### config.mk
export PLATFORM = ihp-sg13g2
export DESIGN_NAME = seq_div16x16
export DESIGN_NICKNAME = d
export VERILOG_FILES = /design/src/rtl/seq_div16x16.sv
export SDC_FILE = /design/constraint.sdc
export NUM_CORES = 1
export LEC_CHECK = 0
export BUFFER_PORTS_ARGS = -buffer_cell sg13g2_buf_2
export CAP_MARGIN = 5
export CORE_ASPECT_RATIO = 0.9
export CORE_UTILIZATION = 65
export CTS_CLUSTER_SIZE = 4
export DETAILED_ROUTE_END_ITERATION = 12
export GPL_ROUTABILITY_DRIVEN = 1
export GPL_TIMING_DRIVEN = 1
export PLACE_DENSITY = 0.93
export SYNTH_ARGS = -nofsm -noshare
export SYNTH_HDL_FRONTEND = slang
export SYNTH_SLANG_ARGS = --single-unit
### constraint.sdc
create_clock -name clk -period 5.17 [get_ports clk]
set_clock_uncertainty 0.05 [all_clocks]
set_input_delay 0 -clock clk [delete_from_list [all_inputs] [get_ports clk]]
set_output_delay 0 -clock clk [all_outputs]
set_load 0.005 [all_outputs]
### src/rtl/seq_div16x16.sv
// seq_div16x16: multi-cycle radix-2 restoring divider, one quotient bit per clock.
// Produces the quotient and the remainder, with signed or unsigned operands.
// The remainder takes the dividend's sign (truncating division).
// Ports:
//   clk, rst         rising-edge clock, synchronous active-high reset
//   start            request, sampled only in IDLE
//   A, B             dividend, divisor
//   alu_signed       1 = two's-complement operands, 0 = unsigned
//   busy             high through the RUN and FIX cycles
//   done             one-cycle pulse when the results are valid
//   QUOT, REM        quotient and remainder, held until the next completion
//   div_by_zero      B was 0 for the completed operation
//   neg_flag         alu_signed & QUOT[MSB] for the completed operation
//   zero_flag        QUOT == 0 for the completed operation
module seq_div16x16 #(
    parameter int unsigned WIDTH = 16
) (
    input  logic             clk,
    input  logic             rst,
    input  logic             start,
    input  logic [WIDTH-1:0] A,
    input  logic [WIDTH-1:0] B,
    input  logic             alu_signed,
    output logic             busy,
    output logic             done,
    output logic [WIDTH-1:0] QUOT,
    output logic [WIDTH-1:0] REM,
    output logic             div_by_zero,
    output logic             neg_flag,
    output logic             zero_flag
);

    localparam int unsigned CNT_W = $clog2(WIDTH);

    typedef enum logic [1:0] {
        IDLE = 2'd0,
        RUN  = 2'd1,
        FIX  = 2'd2,
        DONE = 2'd3
    } state_t;

    state_t             state;
    state_t             next_state;
    logic [WIDTH-1:0]   dvd;        // dividend magnitude, becomes the quotient
    logic [WIDTH-1:0]   dvsr;       // divisor magnitude
    logic [WIDTH:0]     rem;        // partial remainder
    logic [CNT_W-1:0]   cnt;
    logic               sa;
    logic               sb;
    logic               sgn;

    logic [WIDTH-1:0]   abs_a;
    logic [WIDTH-1:0]   abs_b;
    logic [WIDTH+1:0]   shifted;
    logic [WIDTH+1:0]   trial;
    logic               q_bit;
    logic [WIDTH-1:0]   quot_fix;
    logic [WIDTH-1:0]   rem_fix;

    // State register
    always_ff @(posedge clk) begin
        if (rst) begin
            state <= IDLE;
        end else begin
            state <= next_state;
        end
    end

    // Next-state logic
    always_comb begin
        next_state = state;
        case (state)
            IDLE: begin
                if (start) begin
                    next_state = (B == '0) ? DONE : RUN;
                end
            end
            RUN: begin
                if (cnt == '0) begin
                    next_state = FIX;
                end
            end
            FIX:     next_state = DONE;
            DONE:    next_state = IDLE;
            default: next_state = IDLE;
        endcase
    end

    // Operand magnitudes, one restoring step, and sign fix-up
    always_comb begin
        abs_a    = (alu_signed && A[WIDTH-1]) ? WIDTH'(-A) : A;
        abs_b    = (alu_signed && B[WIDTH-1]) ? WIDTH'(-B) : B;
        shifted  = {rem, dvd[WIDTH-1]};
        trial    = shifted - {2'b00, dvsr};
        q_bit    = ~trial[WIDTH+1];
        quot_fix = (sa ^ sb) ? WIDTH'(-dvd) : dvd;
        rem_fix  = sa ? WIDTH'(-rem[WIDTH-1:0]) : rem[WIDTH-1:0];
    end

    // Datapath and registered outputs
    always_ff @(posedge clk) begin
        if (rst) begin
            dvd         <= '0;
            dvsr        <= '0;
            rem         <= '0;
            cnt         <= '0;
            sa          <= 1'b0;
            sb          <= 1'b0;
            sgn         <= 1'b0;
            busy        <= 1'b0;
            done        <= 1'b0;
            QUOT        <= '0;
            REM         <= '0;
            div_by_zero <= 1'b0;
            neg_flag    <= 1'b0;
            zero_flag   <= 1'b1;
        end else begin
            busy <= (next_state == RUN) || (next_state == FIX);
            done <= (next_state == DONE);
            case (state)
                IDLE: begin
                    if (start && (B == '0)) begin
                        QUOT        <= '1;
                        REM         <= A;
                        div_by_zero <= 1'b1;
                        neg_flag    <= alu_signed;
                        zero_flag   <= 1'b0;
                    end else if (start) begin
                        sa   <= alu_signed & A[WIDTH-1];
                        sb   <= alu_signed & B[WIDTH-1];
                        sgn  <= alu_signed;
                        dvd  <= abs_a;
                        dvsr <= abs_b;
                        rem  <= '0;
                        cnt  <= CNT_W'(WIDTH - 1);
                    end
                end
                RUN: begin
                    rem <= q_bit ? trial[WIDTH:0] : shifted[WIDTH:0];
                    dvd <= {dvd[WIDTH-2:0], q_bit};
                    cnt <= cnt - CNT_W'(1);
                end
                FIX: begin
                    QUOT        <= quot_fix;
                    REM         <= rem_fix;
                    div_by_zero <= 1'b0;
                    neg_flag    <= sgn & quot_fix[WIDTH-1];
                    zero_flag   <= (quot_fix == '0);
                end
                default: ;
            endcase
        end
    end

endmodule

==> results of run 1 <==
[power by group through the flow]
stage | logic [W] | registers [W] | clock network, W
final | 0.000357 | 0.00110 | 0.000691
after global routing | 0.000393 | 0.00110 | 0.000724
after CTS | 0.000342 | 0.00110 | 0.000694
after detailed placement | 0.000322 | 0.00111 | 0
after global placement | 0.000310 | 0.00110 | 0
after floorplan | 0.000265 | 0.00109 | 0
[cell usage in the layout, fill, tap and decap left out, types with 2 or more instances in the layout]
| cell type | count |
|---|---|
| nor2b_2 | 2 |
| nand2_1 | 110 |
| and2_1 | 10 |
| nor2_1 | 118 |
| or4_1 | 14 |
| nand3_1 | 42 |
| dfrbpq_1 | 95 |
| nor4_1 | 12 |
| nand4_1 | 18 |
| a221oi_1 | 22 |
| nor3_1 | 24 |
| mux2_1 | 2 |
| a21oi_1 | 89 |
| buf_1 | 74 |
| o21ai_1 | 58 |
| xnor2_1 | 46 |
| nand2b_1 | 28 |
| and4_1 | 5 |
| a22oi_1 | 8 |
| a21o_1 | 4 |
| xor2_1 | 27 |
| or3_1 | 6 |
| buf_16 | 16 |
| tiehi | 95 |
| inv_1 | 34 |
| or2_1 | 12 |
| dlygate4sd3_1 | 33 |
| nor2b_1 | 26 |
| buf_2 | 72 |
| nand3b_1 | 6 |
| nor4_2 | 2 |
[worst min path at each step]
stage                     endpoint  cells after the start
final                      dvd[14]                      5
after CTS                  dvsr[1]                      5
after detailed placement       sgn                      2
after floorplan            dvsr[0]                      2
after global routing       REM[14]                      4
after global placement         sgn                      2
[sequential cells by signal, summed over array words and instances (netlist names)]
| signal | flops |
|---|---|
| rem | 17 |
| state | 2 |
| cnt | 4 |
| sa | 1 |
| dvd | 16 |
| busy | 1 |
| neg_flag | 1 |
| dvsr | 16 |
| QUOT | 16 |
| REM | 16 |
| div_by_zero | 1 |
| done | 1 |
| sgn | 1 |
| zero_flag | 1 |
| sb | 1 |
[kinds of logic after synthesis]
kind of cell | count (synthesis) | synth area share
buffers and inverters | 116 | 0.0786
other | 1 | 0.000590
XOR/XNOR | 73 | 0.0862
multiplexers | 2 | 0.00295
flip-flops | 95 | 0.378
AO/OA/AOI/OAI | 181 | 0.146
AND/OR/NAND/NOR | 436 | 0.308
[routing by layer]
layer / global-route usage / part of all wire / up-vias / routed length (microns)
Metal1: - / - / 3452 / -
Metal2: 0.327 / 0.48 / 3210 / 13400
Metal3: 0.188 / 0.42 / 413 / 11700
Metal4: 0.0112 / 0.093 / 6 / 2560
Metal5: 0 / 0.0012 / - / 32
[worst max-delay path, delay by kind of cell (launching register included)]
family	cells	cell delay, ns
AOI/OAI and AO/OA	3	0.58
buffers and inverters	3	0.56
DFF	1	0.26
and+or+nand+nor	7	1.12
[metrics by stage]
step | hold slack [ns] | instance area (sq um) | setup WS, ns
floorplan | 0.0558 | 13000 | 3.08
detailed placement | 0.0986 | 13400 | 2.54
CTS | 0.00165 | 14700 | 2.52
global placement | 0.0945 | 13400 | 2.65
global route | 0.0278 | 14700 | 2.22
finish | 0.0241 | 14700 | 2.46
[cell type report]
cell class	count	area, sq um
sequential	95	4650
multi-input combinational	692	6670
clock inverter	1	5.44
fill	747	3890
inverter	33	180
clock buffer	17	749
tie	95	689
timing repair buffer	179	1730
[synthesized netlist by cell type (4+ instances only)]
library cell and instances:
nor2_1 118, xnor2_1 46, and2_1 10, nor2b_1 26
nand3_1 42, xor2_1 27, a221oi_1 22, buf_4 11
a21o_1 4, or3_1 6, nand4_1 18, a21oi_1 89
nor4_1 12, nor3_1 24, dfrbpq_1 95, inv_1 33
and4_1 5, buf_1 62, buf_2 4, nand2_1 110
nand3b_1 6, nand2b_1 28, or2_1 12, o21ai_1 58
or4_1 14, buf_8 6, a22oi_1 8
==> flow_summary.toml, run 1 <==
[cts]
cts.htree.levels = 4
clk_latency_ns = 0.29
cts-resized-gates = 0
cts_max_path_buffers = 2
clk_pin_slew_ns = 0.03
cts_buffers = 17
postCtsHoldBufs = 33
cts_root_buf = "buf_8"
postCtsSetupRepairBufs = 0
cts_tree = "built"
clkSinkCount = 95

[yosys]
synth.distinct_cells = 32
ys_warn_count = 1
syn_area_sq_um = 12300
synth_top_area_share = 0.378
ys_seq_area_frac = 0.378
syn_area_per_cell_sq_um = 13.6
yosys.area.top_type = "dfrbpq_1"
synthTopCellsByArea = "dfrbpq_1 (38%), nor2_1 (7.0%), a21oi_1 (6.6%), nand2_1 (6.5%), xnor2_1 (5.4%)"
synth_seq_cells = 95
syn_inst = 904
ys.flop_type = "dfrbpq_1"

[detailed_routing]
drtAntennaViolNets = 0
wl_per_cell_microns = 24.8
first_iter_violations = 503
firstDrtPassIters = 5
dr_total_vias = 7081
drc_errors = 0
vias_per_cell = 6.37
wirelength_microns = 27600

[power_and_ir_drop]
p_sw_frac = 0.223
clkPwrFrac = 0.322
p_sw_w = 0.000479
intPower_w = 0.00167
combPwrFrac = 0.166
total_power_w = 0.00215
p_per_area_nw_per_um2 = 146
vdd_drop_max_v = 0.00340
power.leakage_nw = 345
seqPwrFrac = 0.512

[placed_design]
io_buffer_count = 72
dp_cells = 1061
hpwl_microns = 19100
gp_congestion = 0.503

[sta]
grt_setup_unrepaired = "no"
maxSlewViolCount = 0
min_period_ns = 2.71
slew_headroom = 0.855
hold_viol_final = 0
max_clock_freq_mhz = 369
fin_setup_tns_ns = 0
finalCritPeriodShare = 0.523
drv_fanout = 1
worst_slew_pin_slew_ns = 0.364
setup_viol = 0

[finish]
diodes = 0
fin_cells = 1112
syn2layout_area_growth_pct = 19.3
layout-drive-gt1-share = 0.0845
utilization = 0.790
final_nets = 1149

[critical_path]
cpPeakStageDelay_ns = 0.27
crit_start = "dvd[15]"
critical_path.startpoint_type = "flop"
critical_path_class = "reg2reg"
r2r_cells = 13
cp_cell_sequence = "nor2b_2 -> a221oi_1 -> nand4_1 -> nand4_1 -> nand4_1 -> a22oi_1 -> a221oi_1 -> nor4_2 -> buf_1 -> buf_1 -> buf_1 -> or4_1 -> nand4_1"
worst_path_max_delay_cell = "nand4_1"
path_common_cell = "nand4_1"
timing.rr.start = "dvd[15]"
crit_fanout = 8
reg2reg_to = "rem[8]"
r2r_slack_ns = 2.46
critPathRequiredTime_ns = 5.28
critPathCapture = "rem[8]"
cp-end-kind = "flop"
arrival_ns = 2.82

[worst_hold_path]
hold_path_class = "in2reg"
min-delay-start = "A[14]"

[floorplanning]
die_h_microns = 165
core_sq_um = 18600
pin_count = 73
die_w_microns = 180
tapCellCount = 0
fp-row-count = 34
die-area_sq_um = 29800
initial_core_util = 0.662

[outcome]
status = "finished with violations"
violations = "max-fanout violations"

[global_routing]
grt_pass1_wl_microns = 43700
gr-total-overflow = 0
grt_max_degree = 17
antenna_found_initial = 0
track_usage = 0.127
grt_pass1_vias = 6691

[run]
cap_viol_max_count = 0
(Power assumes the default switching activity.)
==> run 2, diff against run 1 <==
--- a/config.mk
+++ b/config.mk
@@ -8,12 +8,12 @@
 export BUFFER_PORTS_ARGS = -buffer_cell sg13g2_buf_2
 export CAP_MARGIN = 5
 export CORE_ASPECT_RATIO = 0.9
-export CORE_UTILIZATION = 65
+export CORE_UTILIZATION = 61
 export CTS_CLUSTER_SIZE = 4
 export DETAILED_ROUTE_END_ITERATION = 12
 export GPL_ROUTABILITY_DRIVEN = 1
 export GPL_TIMING_DRIVEN = 1
-export PLACE_DENSITY = 0.93
+export PLACE_DENSITY = 0.88
 export SYNTH_ARGS = -nofsm -noshare
 export SYNTH_HDL_FRONTEND = slang
 export SYNTH_SLANG_ARGS = --single-unit
==> constraint.sdc (replaced) <==
create_clock -name clk -period 2.7 [get_ports clk]
set_clock_uncertainty 0.05 [all_clocks]
set_input_delay 0 -clock clk [delete_from_list [all_inputs] [get_ports clk]]
set_output_delay 0 -clock clk [all_outputs]
set_load 0.005 [all_outputs]
==> flow_summary.toml, run 2 (synthesis gave the netlist of run 1 again) <==
[finish]
largest-register = "rem"
fin_cells = 1128
layout_commonest_cell = "nor2_1"
syn2layout_area_growth_pct = 21.0
diodes = 0
layout.cells.most_common_list = "nor2_1 (118), nand2_1 (110), dfrbpq_1 (95), tiehi (95), a21oi_1 (89)"
final_nets = 1165
layout-drive-gt1-share = 0.0878
largest_register_ffs = 17

[detailed_routing]
wl_per_cell_microns = 23.2
drc_errors = 0
wirelength_microns = 26100
drtAntennaViolNets = 0
first_iter_violations = 504
dr.max_layer_used = "Metal5"
wl_metal2_microns = 13000
firstDrtPassIters = 4
dr_total_vias = 6829
vias_per_cell = 6.05
wl_metal4_microns = 1550
wl_metal3_microns = 11600

[cts]
cts_max_path_buffers = 2
cts_root_buf = "buf_8"
cts.htree.levels = 4
cts_buffers = 17
clk_pin_slew_ns = 0.03
cts_tree = "built"
clk_latency_ns = 0.30
clkSinkCount = 95

[critical_path]
path_common_cell = "dlygate4sd3_1"
worst_path_max_delay_cell = "dlygate4sd3_1"
cp_num_buf_inv = 6
cp-end-kind = "flop"
critical_path.startpoint_type = "input pin"
cp_cell_sequence = "dlygate4sd3_1 -> buf_2 -> nor4_2 -> and4_1 -> nand4_1 -> nor4_2 -> buf_1 -> a21oi_1 -> and2_1 -> buf_1 -> nand3_1 -> dlygate4sd3_1 -> a21oi_1 -> dlygate4sd3_1"
critPathRequiredTime_ns = 2.83
r2r_slack_ns = 0.31
crit_fanout = 8
crit_family = "buffers and inverters"
critical_path_class = "in2reg"
arrival_ns = 2.74
cpPeakStageDelay_ns = 0.38

[sta]
hold_viol_final = 0
slew_headroom = 0.835
fin_ws_ns = 0.0863
drv_fanout = 1
worst_slew_pin_slew_ns = 0.413
finalCritPeriodShare = 0.968
max_clock_freq_mhz = 383
maxSlewViolCount = 0
hold_slack_ns = 0.0423
setup_viol = 0
min_period_ns = 2.61
fin_setup_tns_ns = 0

[power_and_ir_drop]
vdd_drop_max_v = 0.00467
p_per_area_nw_per_um2 = 275
power.leakage_nw = 399

[placed_design]
hpwl_microns = 19100
dp_cells = 1068
preCtsSetupSlack_ns = 0.206
io_buffer_count = 72
gp_congestion = 0.498

[floorplanning]
tapCellCount = 0
initial_core_util = 0.623
pin_count = 73
fp-row-count = 35
die_w_microns = 185
die_h_microns = 170
die-area_sq_um = 31300
core_sq_um = 19700

[outcome]
status = "finished with violations"
violations = "max-fanout violations"

[run]
cap_viol_max_count = 0

[global_routing]
grt_max_degree = 17
grt_pass1_wl_microns = 41600
gr-total-overflow = 0
grt_pass1_vias = 6532
antenna_found_initial = 0
track_usage = 0.113

[worst_hold_path]
hold_path_class = "in2reg"
[run 2: worst register-to-register path: stages (launching register included)]
cell	delay (ns)
dfrbpq_1	0.26
nor2b_2	0.11
a221oi_1	0.23
nand4_1	0.28
nand4_1	0.11
nand4_1	0.19
a22oi_1	0.22
a221oi_1	0.17
nor4_2	0.16
buf_8	0.13
buf_1	0.13
or4_1	0.13
nand4_1	0.09
[run 2: layout make-up]
type | count | area [sq um]
repair buffers | 195 | 1920
tie cells | 95 | 689
flip-flops and latches | 95 | 4650
fillers | 891 | 4870
inverters | 33 | 180
clock buffers | 17 | 749
multi-input cells | 692 | 6680
clock inverters | 1 | 5.44
[run 2: worst paths after layout]
check          start  endpoint  depth (start not counted)
max reg2reg  dvd[15]    rem[5]                         12
min reg2reg  REM[14]   REM[14]                          2
min             B[2]   dvsr[2]                          5
max             B[0]  dvsr[15]                         14
[run 2: power breakdown]
part,internal (W),switching [W]
clock network,0.000887,0.000419
registers,0.00203,0.0000737
logic,0.000291,0.000396
[run 2: metrics by stage]
step,util,power [W],instance area (sq um)
6_report,0.753,0.00410,14900
5_1_grt,0.753,0.00425,14900
4_1_cts,0.750,0.00409,14800
3_5_place_dp,0.681,0.00273,13400
3_3_place_gp,0.681,0.00272,13400
2_1_floorplan,-,0.00259,13000
[run 2: what timing repair did]
action / in CTS / in global routing
hold endpoints to repair: 38 / 0
gates resized for setup: 0 / 1
hold buffers: 38 / 0
setup buffers: 0 / 4
setup endpoints to repair: 0 / 16
[run 2: per-layer routing]
layer	track usage	vias to the layer above
Metal1	-	3491
Metal2	0.279	3060
Metal3	0.178	276
Metal4	0.00645	2
Metal5	0	-
==> run 3, diff against run 2 <==
--- a/config.mk
+++ b/config.mk
@@ -8,12 +8,12 @@
 export BUFFER_PORTS_ARGS = -buffer_cell sg13g2_buf_2
 export CAP_MARGIN = 5
 export CORE_ASPECT_RATIO = 0.9
-export CORE_UTILIZATION = 61
+export CORE_UTILIZATION = 55
 export CTS_CLUSTER_SIZE = 4
 export DETAILED_ROUTE_END_ITERATION = 12
 export GPL_ROUTABILITY_DRIVEN = 1
 export GPL_TIMING_DRIVEN = 1
-export PLACE_DENSITY = 0.88
+export PLACE_DENSITY = 0.84
 export SYNTH_ARGS = -nofsm -noshare
 export SYNTH_HDL_FRONTEND = slang
 export SYNTH_SLANG_ARGS = --single-unit
==> constraint.sdc (replaced) <==
create_clock -name clk -period 2.4 [get_ports clk]
set_clock_uncertainty 0.05 [all_clocks]
set_input_delay 0 -clock clk [delete_from_list [all_inputs] [get_ports clk]]
set_output_delay 0 -clock clk [all_outputs]
set_load 0.005 [all_outputs]
==> flow_summary.toml, run 3 (synthesis gave the netlist of run 1 again) <==
[finish]
largest-register = "rem"
fin_cells = 1133
final_nets = 1170
layout-drive-gt1-share = 0.0865
layout_commonest_cell = "nor2_1"
diodes = 0
layout.cells.most_common_list = "nor2_1 (118), nand2_1 (110), dfrbpq_1 (95), tiehi (95), a21oi_1 (89)"
largest_register_ffs = 17
syn2layout_area_growth_pct = 20.9

[critical_path]
cp-end-kind = "flop"
critical_path_class = "in2reg"
critPathRequiredTime_ns = 2.53
r2r_cells = 12
crit_fanout = 6
arrival_ns = 2.40
critical_path.startpoint_type = "input pin"

[sta]
fin_setup_tns_ns = 0
setup_viol = 0
finalCritPeriodShare = 0.944
worst_slew_pin_slew_ns = 0.409
slew_headroom = 0.837
grt_setup_unrepaired = "no"
max_clock_freq_mhz = 442
fin_ws_ns = 0.135
hold_viol_final = 0
drv_fanout = 1
maxSlewViolCount = 0
min_period_ns = 2.26

[detailed_routing]
wirelength_microns = 24900
vias_per_cell = 5.84
first_iter_violations = 380
firstDrtPassIters = 4
dr_total_vias = 6617
wl_per_cell_microns = 22.0
drc_errors = 0
drtAntennaViolNets = 0

[placed_design]
io_buffer_count = 72
preCtsSetupSlack_ns = 0.0856
dp_cells = 1075
hpwl_microns = 19400
gp_congestion = 0.499

[cts]
clk_pin_slew_ns = 0.03
cts.htree.levels = 4
cts_buffers = 17
clkSinkCount = 95
cts_max_path_buffers = 2
cts_root_buf = "buf_8"
clk_latency_ns = 0.30
cts_tree = "built"

[global_routing]
track_usage = 0.100
antenna_found_initial = 0
grt_pass1_vias = 6583
grt_pass1_wl_microns = 40300
grt_max_degree = 17
gr-total-overflow = 0

[floorplanning]
tapCellCount = 0
pin_count = 73
die_h_microns = 177
core_sq_um = 22000
die-area_sq_um = 34100
fp-row-count = 37
initial_core_util = 0.560
die_w_microns = 193

[outcome]
status = "finished with violations"
violations = "max-fanout violations"

[run]
cap_viol_max_count = 0

[power_and_ir_drop]
vdd_drop_max_v = 0.00418
p_per_area_nw_per_um2 = 309
power.leakage_nw = 530

[worst_hold_path]
hold-path-cell-count = 4
hold_path_class = "in2reg"
run 3: changes by cell type in the layout (fill, tap and decap cells not counted), sizes merged:
cell / before / now
dlygate4sd3: 38 / 36
buf: 174 / 181
run 3: report_power, final:
part           switching (W)  internal, W
Clock               0.000467     0.000999
Combinational       0.000435     0.000324
Sequential         0.0000787      0.00228
Total               0.000980      0.00361
run 3: critical path: stages:
cell           delay, ns
dlygate4sd3_1       0.37
buf_2               0.10
nor4_1              0.26
and4_1              0.25
nand4_1             0.20
nor4_2              0.18
buf_1               0.17
a21oi_1             0.12
and2_1              0.16
nand2b_1            0.12
a21oi_1             0.08
dlygate4sd3_1       0.38
run 3: cell type report:
type | count | area [sq um]
timing repair buffer | 200 | 1920
clock buffer | 17 | 749
sequential | 95 | 4650
multi-input combinational | 692 | 6670
fill | 1093 | 7090
clock inverter | 1 | 5.44
inverter | 33 | 180
tie | 95 | 689
run 3: path summary, 6_finish.rpt:
kind	startpoint	end	slack (ns)
worst min-delay path	A[14]	REM[14]	0.01
worst max register to register	dvsr[1]	rem[9]	0.17
worst max-delay path	B[1]	dvsr[15]	0.14
worst min register to register	rem[16]	rem[16]	0.26
run 3: repair_timing:
item	CTS	global route
hold buffers	36	0
endpoints found under the hold margin	40	0
gates resized for setup	0	1
setup buffers	0	4
endpoints found under the setup margin	0	10
run 3: metrics by stage:
step                      cell area, sq um  total power, W  hold WS, ns   util
after CTS                            14800         0.00459     0.000504  0.676
after detailed placement             13500         0.00308        0.130  0.615
after floorplan                      13000         0.00291       0.0558      -
after global placement               13500         0.00306        0.133  0.615
after global routing                 14900         0.00478      0.00215  0.677
final                                14900         0.00459       0.0105  0.677
run 3: per-layer routing:
layer | global-route usage | wire [microns] | vias to the layer above
Metal5 | 0 | 10 | -
Metal4 | 0.00339 | 952 | 2
Metal3 | 0.166 | 11400 | 160
Metal1 | - | - | 3497
Metal2 | 0.240 | 12600 | 2958
